==> src/rtl/lock_pkg.sv <==
// lock_pkg: types and constants shared by the code-lock blocks
// (control FSM, pass_register, LED driver).
//   DIGIT_W / PASS_DIGITS / PASS_W : digit width, digits per password, password width
//   DEFAULT_PASS                   : password held after reset (digit 0 in the MS nibble)
//   digit_t / pass_t               : one digit / one full password
//   strobe_e, strobe_decode()      : resolves the pipo_* strobes to the single one that acts
package lock_pkg;

   localparam int unsigned DIGIT_W     = 4;
   localparam int unsigned PASS_DIGITS = 4;
   localparam int unsigned PASS_W      = DIGIT_W * PASS_DIGITS;

   localparam logic [PASS_W-1:0] DEFAULT_PASS = 16'h1234;

   typedef logic [DIGIT_W-1:0] digit_t;
   typedef logic [PASS_W-1:0]  pass_t;

   typedef enum logic [1:0] {
      STB_NONE  = 2'd0,
      STB_SHIFT = 2'd1,
      STB_LOAD  = 2'd2,
      STB_CLEAR = 2'd3
   } strobe_e;

   // Priority: clear > load > shift; only the winner takes effect.
   function automatic strobe_e strobe_decode(input logic i_clr,
                                             input logic i_load,
                                             input logic i_shift);
      strobe_e v_cmd;
      v_cmd = STB_NONE;
      if (i_clr)
         v_cmd = STB_CLEAR;
      else if (i_load)
         v_cmd = STB_LOAD;
      else if (i_shift)
         v_cmd = STB_SHIFT;
      return v_cmd;
   endfunction

endpackage

==> src/rtl/pass_shift_reg.sv <==
// pass_shift_reg: digit entry register with saturating digit count.
//   clk, rst   : clock, asynchronous active-high reset
//   i_digit    : digit to append on STB_SHIFT
//   i_cmd      : resolved strobe (STB_CLEAR and STB_LOAD both empty the entry)
//   o_entry    : entered digits, newest in the LS nibble
//   o_count    : digits entered, saturating at DIGITS
//   o_full     : o_count == DIGITS
module pass_shift_reg
   import lock_pkg::*;
#(
   parameter int unsigned DIGITS = PASS_DIGITS,
   parameter int unsigned DW     = DIGIT_W
) (
   input  logic                 clk,
   input  logic                 rst,
   input  logic [DW-1:0]        i_digit,
   input  strobe_e              i_cmd,
   output logic [DIGITS*DW-1:0] o_entry,
   output logic [3:0]           o_count,
   output logic                 o_full
);

   localparam int unsigned W        = DIGITS * DW;
   localparam logic [3:0]  FULL_CNT = 4'(DIGITS);

   logic [W-1:0]    r_entry;
   logic [3:0]      r_count;
   logic [W+DW-1:0] w_cat;
   logic [W-1:0]    w_shifted;

   // Slicing the wide concatenation keeps the shift valid for DIGITS == 1;
   // the oldest digit falls off the top.
   assign w_cat     = {r_entry, i_digit};
   assign w_shifted = w_cat[W-1:0];

   always_ff @(posedge clk or posedge rst) begin
      if (rst) begin
         r_entry <= '0;
         r_count <= '0;
      end else begin
         case (i_cmd)
            STB_CLEAR, STB_LOAD: begin
               r_entry <= '0;
               r_count <= '0;
            end
            STB_SHIFT: begin
               r_entry <= w_shifted;
               if (r_count != FULL_CNT)
                  r_count <= r_count + 4'd1;
            end
            default: ;
         endcase
      end
   end

   assign o_entry = r_entry;
   assign o_count = r_count;
   assign o_full  = (r_count == FULL_CNT);

endmodule

==> src/rtl/pass_register.sv <==
// pass_register: password storage and compare stage behind the code-lock FSM.
//   clk, rst     : clock, asynchronous active-high reset
//   digit        : digit from the keypad, sampled on pipo_shift
//   pipo_shift   : append digit to the entry register
//   pipo_reset   : clear entry and count (stored password kept)
//   pipo_load    : copy entry into the stored password, then clear entry
//   pass_check   : registered entry == stored flag, one cycle behind the registers
//   entry_count  : digits entered, saturating at DIGITS
//   entry_full   : entry_count == DIGITS
// Build option: define PASS_FULL_GATE_EN to require a full entry for pass_check.
module pass_register
   import lock_pkg::*;
#(
   parameter int unsigned          DIGITS       = PASS_DIGITS,
   parameter int unsigned          DW           = DIGIT_W,
   parameter logic [DIGITS*DW-1:0] DEFAULT_PASS = lock_pkg::DEFAULT_PASS
) (
   input  logic          clk,
   input  logic          rst,
   input  logic [DW-1:0] digit,
   input  logic          pipo_shift,
   input  logic          pipo_reset,
   input  logic          pipo_load,
   output logic          pass_check,
   output logic [3:0]    entry_count,
   output logic          entry_full
);

   localparam int unsigned W = DIGITS * DW;

   strobe_e      w_cmd;
   logic [W-1:0] w_entry;
   logic [3:0]   w_count;
   logic         w_full;
   logic         w_match;
   logic [W-1:0] r_stored;
   logic         r_pass;

   assign w_cmd = strobe_decode(pipo_reset, pipo_load, pipo_shift);

   pass_shift_reg #(
      .DIGITS (DIGITS),
      .DW     (DW)
   ) u_shift (
      .clk     (clk),
      .rst     (rst),
      .i_digit (digit),
      .i_cmd   (w_cmd),
      .o_entry (w_entry),
      .o_count (w_count),
      .o_full  (w_full)
   );

   always_ff @(posedge clk or posedge rst) begin
      if (rst)
         r_stored <= DEFAULT_PASS;
      else if (w_cmd == STB_LOAD)
         r_stored <= w_entry;
   end

`ifdef PASS_FULL_GATE_EN
   assign w_match = w_full && (w_entry == r_stored);
`else
   assign w_match = (w_entry == r_stored);
`endif

   // Compares the registered state, so a strobe at edge N shows here at N+1.
   always_ff @(posedge clk or posedge rst) begin
      if (rst)
         r_pass <= 1'b0;
      else
         r_pass <= w_match;
   end

   assign pass_check  = r_pass;
   assign entry_count = w_count;
   assign entry_full  = w_full;

endmodule

==> config.mk <==
export PLATFORM = ihp-sg13g2
export DESIGN_NAME = pass_register
export DESIGN_NICKNAME = d
export VERILOG_FILES = /design/src/rtl/lock_pkg.sv /design/src/rtl/pass_shift_reg.sv /design/src/rtl/pass_register.sv
export SDC_FILE = /design/constraint.sdc
export NUM_CORES = 1
export LEC_CHECK = 0
export BUFFER_PORTS_ARGS = -buffer_cell sg13g2_buf_2
export CAP_MARGIN = 20
export CORE_MARGIN = 24
export CORE_UTILIZATION = 62
export DETAILED_ROUTE_END_ITERATION = 16
export GPL_ROUTABILITY_DRIVEN = 0
export GPL_TIMING_DRIVEN = 0
export PLACE_DENSITY_LB_ADDON = 0.25
export SLEW_MARGIN = 20
export SYNTH_ARGS = -nofsm -noshare
export SYNTH_HDL_FRONTEND = slang
export SYNTH_HIERARCHICAL = 1
export SYNTH_SLANG_ARGS = --single-unit
==> constraint.sdc <==
create_clock -name clk -period 1.15 [get_ports clk]
set_clock_uncertainty 0.05 [all_clocks]
set_input_delay 0.0575 -clock clk [delete_from_list [all_inputs] [get_ports clk]]
set_output_delay 0.0575 -clock clk [all_outputs]
set_load 0.1 [all_outputs]
# Word level (Yosys, flattened, before mapping)
# Cells that the tools add are included.
word_totals:
  reg_bits: 37
  in_bits: 9
  word_cells: 21
  out_inout_bits: 6
op_classes:
  mux: 6
  n_eq_ne: 7
  add_sub_neg: 1
  reduce_logical: 3
op_table:
  columns: ["operator", "count"]
  rows:
  - ["$pmux W16 S2", 1]
  - ["$eq A16 B16 Y1", 1]
  - ["$pmux W4 S2", 1]
  - ["$add A4 B1 Y4 const B", 1]
  - ["$eq A2 B2 Y1 const B", 2]
  - ["$eq A4 B3 Y1 const B", 1]
  - ["$mux W2", 2]
  - ["$mux W4", 1]
  - ["$ne A4 B3 Y1 const B", 1]
  - ["$eq A2 B1 Y1 const B", 1]
  - ["$ne A2 B1 Y1 const B", 1]
  - ["$reduce_and A2 Y1", 1]
  - ["$reduce_bool A2 Y1", 1]
  - ["$reduce_or A2 Y1", 1]
  - ["$mux W1", 1]

# Longest topological paths before layout
depth:
  ltp_word: 7
  mapped_depth: 6
  depth_no_buf: 5

# Modules after synthesis
# The synthesis kept the hierarchy.
by_module_without_submodules:
  columns: ["mod", "instances", "area_per_inst_um2", "seq_area_each_um2", "cells_per_inst"]
  rows:
  - ["pass_shift_reg", 1, 1609.4, 979.8, 91]
  - ["pass_register", 1, 1491.4, 832.8, 66]

# Worst setup path before layout
# Ideal clock, no wire load.
synth_timing:
  path_kind: "reg-to-output"
  start: "register u_shift.r_count[2] (netlist: u_shift/o_count[2])"
  end: "output port entry_full"
  path_slack_ns: -0.522
  n_path_buf: 0
  stages_incl_launch_ff: 3
  t_arrival_ns: 1.564
  t_required_ns: 1.043
  cell_sequence: "dfrbpq_1 inv_1 nor3_1"
synth_between:
  elab_chain_cells: 1
synth_rtl:
  columns: ["item", "line", "text"]
  rows:
  - ["start: declaration", "pass_shift_reg.sv:27", "logic [3:0] r_count;"]
  - ["start signal: assignment", "pass_shift_reg.sv:49", "r_count <= r_count + 4'd1;"]
  - ["$eq A4 B3 Y1", "pass_shift_reg.sv:58", "assign o_full = (r_count == FULL_CNT);"]
  - ["end: declaration", "pass_register.sv:26", "output logic entry_full"]
# No other way between the ends.

# Final worst setup path
layout_timing:
  start: "input port pipo_load"
  end: "register u_shift.r_entry[6] (netlist: u_shift/o_entry[6])"
layout_between:
  elab_chain_cells: 5
  elab_cells_between_ends: 8
  cone_classes: "eq/ne (3); mux (3); reduce/logical (2)"
layout_rtl:
  columns: ["item", "line", "text"]
  rows:
  - ["start: declaration", "pass_register.sv:23", "input logic pipo_load,"]
  - ["$mux W2 (*)", "lock_pkg.sv:33", "else if (i_load)"]
  - ["$mux W2 (*)", "lock_pkg.sv:31", "if (i_clr)"]
  - ["net w_cmd[0]", "pass_register.sv:31", "strobe_e w_cmd;"]
  - ["$eq A2 B2 Y1", "pass_shift_reg.sv:41", "case (i_cmd)"]
  - ["$reduce_or A2 Y1", "pass_shift_reg.sv:41", null]
  - ["$pmux W16 S2 or $reduce_bool A2 Y1 (tied branches)", null, null]
  - ["end signal: assignment", "pass_shift_reg.sv:47", "r_entry <= w_shifted;"]
  - ["end: declaration", "pass_shift_reg.sv:26", "logic [W-1:0] r_entry;"]
# The timed path passes the listed nets; every way through them passes the cells marked *.
# A chain may end at the register's enable or synchronous reset.

==> metrics <==
outcome=complete, no violations; Final ANT Viol Nets=0; VDD IR max=5.14 mV; area delta synth->final=15.3%; max incr delay on CP=0.17 ns; CP Data Arrival Time=1.00 ns; Clock Latency Late Sink=0.21 ns; syn_area_per_cell=19.8 um^2; Synth warnings=4; DR WL/cell=25.2 um; Worst Hold Class=in2async; Boundary Pins=15; critical path, cell by cell=buf_2, inv_1, a21o_1, buf_8, buf_1, buf_2, buf_1, nand2_1, a21oi_1; DR iter-0 viols=78; placed insts=184; Vias/cell=6.21; Global Route Usage Sum=0.0554; critical path type=in2reg; CP Launch Type=input port; WP data required=1.17 ns; CTS Root Cell=buf_4; Rel. slew slack=0.892; total number of vias=1266; Initial Util=0.646; fin. max-slew vios=0; initial antenna violation count=0; I/O Buffers=14; Least-Margin Pin Slew=0.271 ns; largest net degree at the start of global routing=9; slowest stage cell, crit path=buf_1; max-fanout violation count=0; clock slew seen by the registers of the worst setup and hold paths=0.04 ns; placed cell area=3330 um^2; most common cell after layout, fill and taps aside=dfrbpq_1; final net count=208; post-cts resize count=0; Die Wd=119 um; core area=4800 um^2; crit share post-route=0.849; Setup Viol. Count Final=0; post-synthesis cell type count=21; # diodes=0; sequential share of the synthesized area=0.585; syn_nets=166; clk buf depth=2; First-pass DRT Iterations=5; Syn Std Cell Area=3100 um^2; Leak=102 nW; commonest cells after routing, fill and taps aside=dfrbpq_1 (34), nand2_1 (22), buf_1 (19), buf_2 (18); power per cell area=730 nW/um^2; die area=14100 um^2; Post-Syn Instances=157; RSZ-0062 raised after global routing=no; share of layout cells above drive strength 1=0.172; FMAX=1020 MHz; Yosys reg bits=37; CTS tree=built; setup TNS=0 ns; Metal2 WL=2560 um; Final Cell Area=3580 um^2; non-filler cells in the finished layout=204; top_reg_cell synth=dfrbpq_1; clock buffer count from CTS=9; hpwl dp=3800 um; Crit Path Max Fanout=8; Metal3 wire len=2340 um; crit end category=flip-flop; num rows=18; Final Hold Vio Count=0; # DRC=0; Clock Sink Count=37; Max Cap Viol=0; first-pass GRT wire length=8620 um; vias in the first global route=1315; Metal4 wire length=241 um; total gr overflow=0; # Taps=0; final worst path period need=0.976 ns; WL final=5140 um; CTS H-tree lvls=3; Vert. Die Dim=119 um
[report_power, final]
| group | internal, W | switching [W] | total (W) |
|---|---|---|---|
| Sequential | 0.00178 | 0.0000194 | 0.00180 |
| Clock | 0.000333 | 0.000293 | 0.000627 |
| Combinational | 0.0000868 | 0.0000997 | 0.000187 |
| Total | 0.00220 | 0.000412 | 0.00261 |
[critical path: cells and delay by family]
family | cells | cell delay, ns
buffers and inverters | 6 | 0.64
AOI/OAI and AO/OA | 2 | 0.21
and+or+nand+nor | 1 | 0.08
[metrics by stage]
stage	setup slack (ns)	utilization	hold WS [ns]	total power (W)
after global routing	0.103	0.745	0.0543	0.00270
after floorplan	0.0181	-	0.117	0.00194
after detailed placement	-0.0171	0.695	0.186	0.00200
after CTS	0.179	0.745	0.0419	0.00263
after global placement	0.297	0.675	0.184	0.00198
final	0.174	0.745	0.0540	0.00261
[registers in the layout, indices dropped and copies added, names as in the netlist]
signal           count
u_shift/o_entry     16
u_shift/o_count      4
pass_check           1
r_stored            16
[final timing paths]
check / startpoint / to / slack, ns / depth (start not counted)
max: pipo_load / u_shift/o_entry[6] / 0.17 / 9
min: rst / r_stored[7] / 0.05 / 2
max reg2reg: u_shift/o_entry[2] / pass_check / 0.29 / 3
min reg2reg: r_stored[4] / r_stored[4] / 0.25 / 2
max in group asynchronous: rst / r_stored[1] / 0.40 / 4
min in group clk: pipo_load / r_stored[0] / 0.10 / 3
[cells in the mapped netlist (3+ instances only)]
| cell type | n | share of area |
|---|---|---|
| mux2_1 | 11 | 0.064 |
| xnor2_1 | 12 | 0.056 |
| xor2_1 | 7 | 0.033 |
| a21oi_1 | 17 | 0.050 |
| dfrbpq_1 | 37 | 0.58 |
| buf_2 | 4 | 0.012 |
| nor2_1 | 3 | 0.0070 |
| nand2b_1 | 17 | 0.050 |
| o21ai_1 | 6 | 0.018 |
| nand4_1 | 5 | 0.018 |
| nand2_1 | 22 | 0.051 |
| inv_1 | 4 | 0.0070 |
[logic make-up (layout without fill, tap and decap cells)]
group                     after synthesis  count (layout)  synth area share
DFF                                    37              37             0.585
xor gates and xnor gates               19              19            0.0889
AOI/OAI and AO/OA                      24              24            0.0714
muxes                                  11              11            0.0644
and+or+nand+nor                        54              54             0.152
buffers and inverters                  12              59            0.0386
[layout make-up]
class,count,area [um^2]
inverter,4,21.8
fill,185,1220
clock inverter,3,16.3
multi-input combinational,108,1180
timing repair buffer,31,287
clock buffer,13,160
sequential,37,1820
buffer,8,98.0
[metal layers]
layer,up-vias,track usage,part of all wire
Metal1,638,-,-
Metal2,596,0.144,0.50
Metal4,0,0,0.047
Metal5,-,0,0
Metal3,32,0.0845,0.46
[repair_timing]
item | in CTS | in global routing
hold endpoints to repair | 4 | 0
endpoints found under the setup margin | 0 | 0
setup buffers | 0 | 0
hold buffers | 4 | 0
Power figures use the tool's default switching activity.
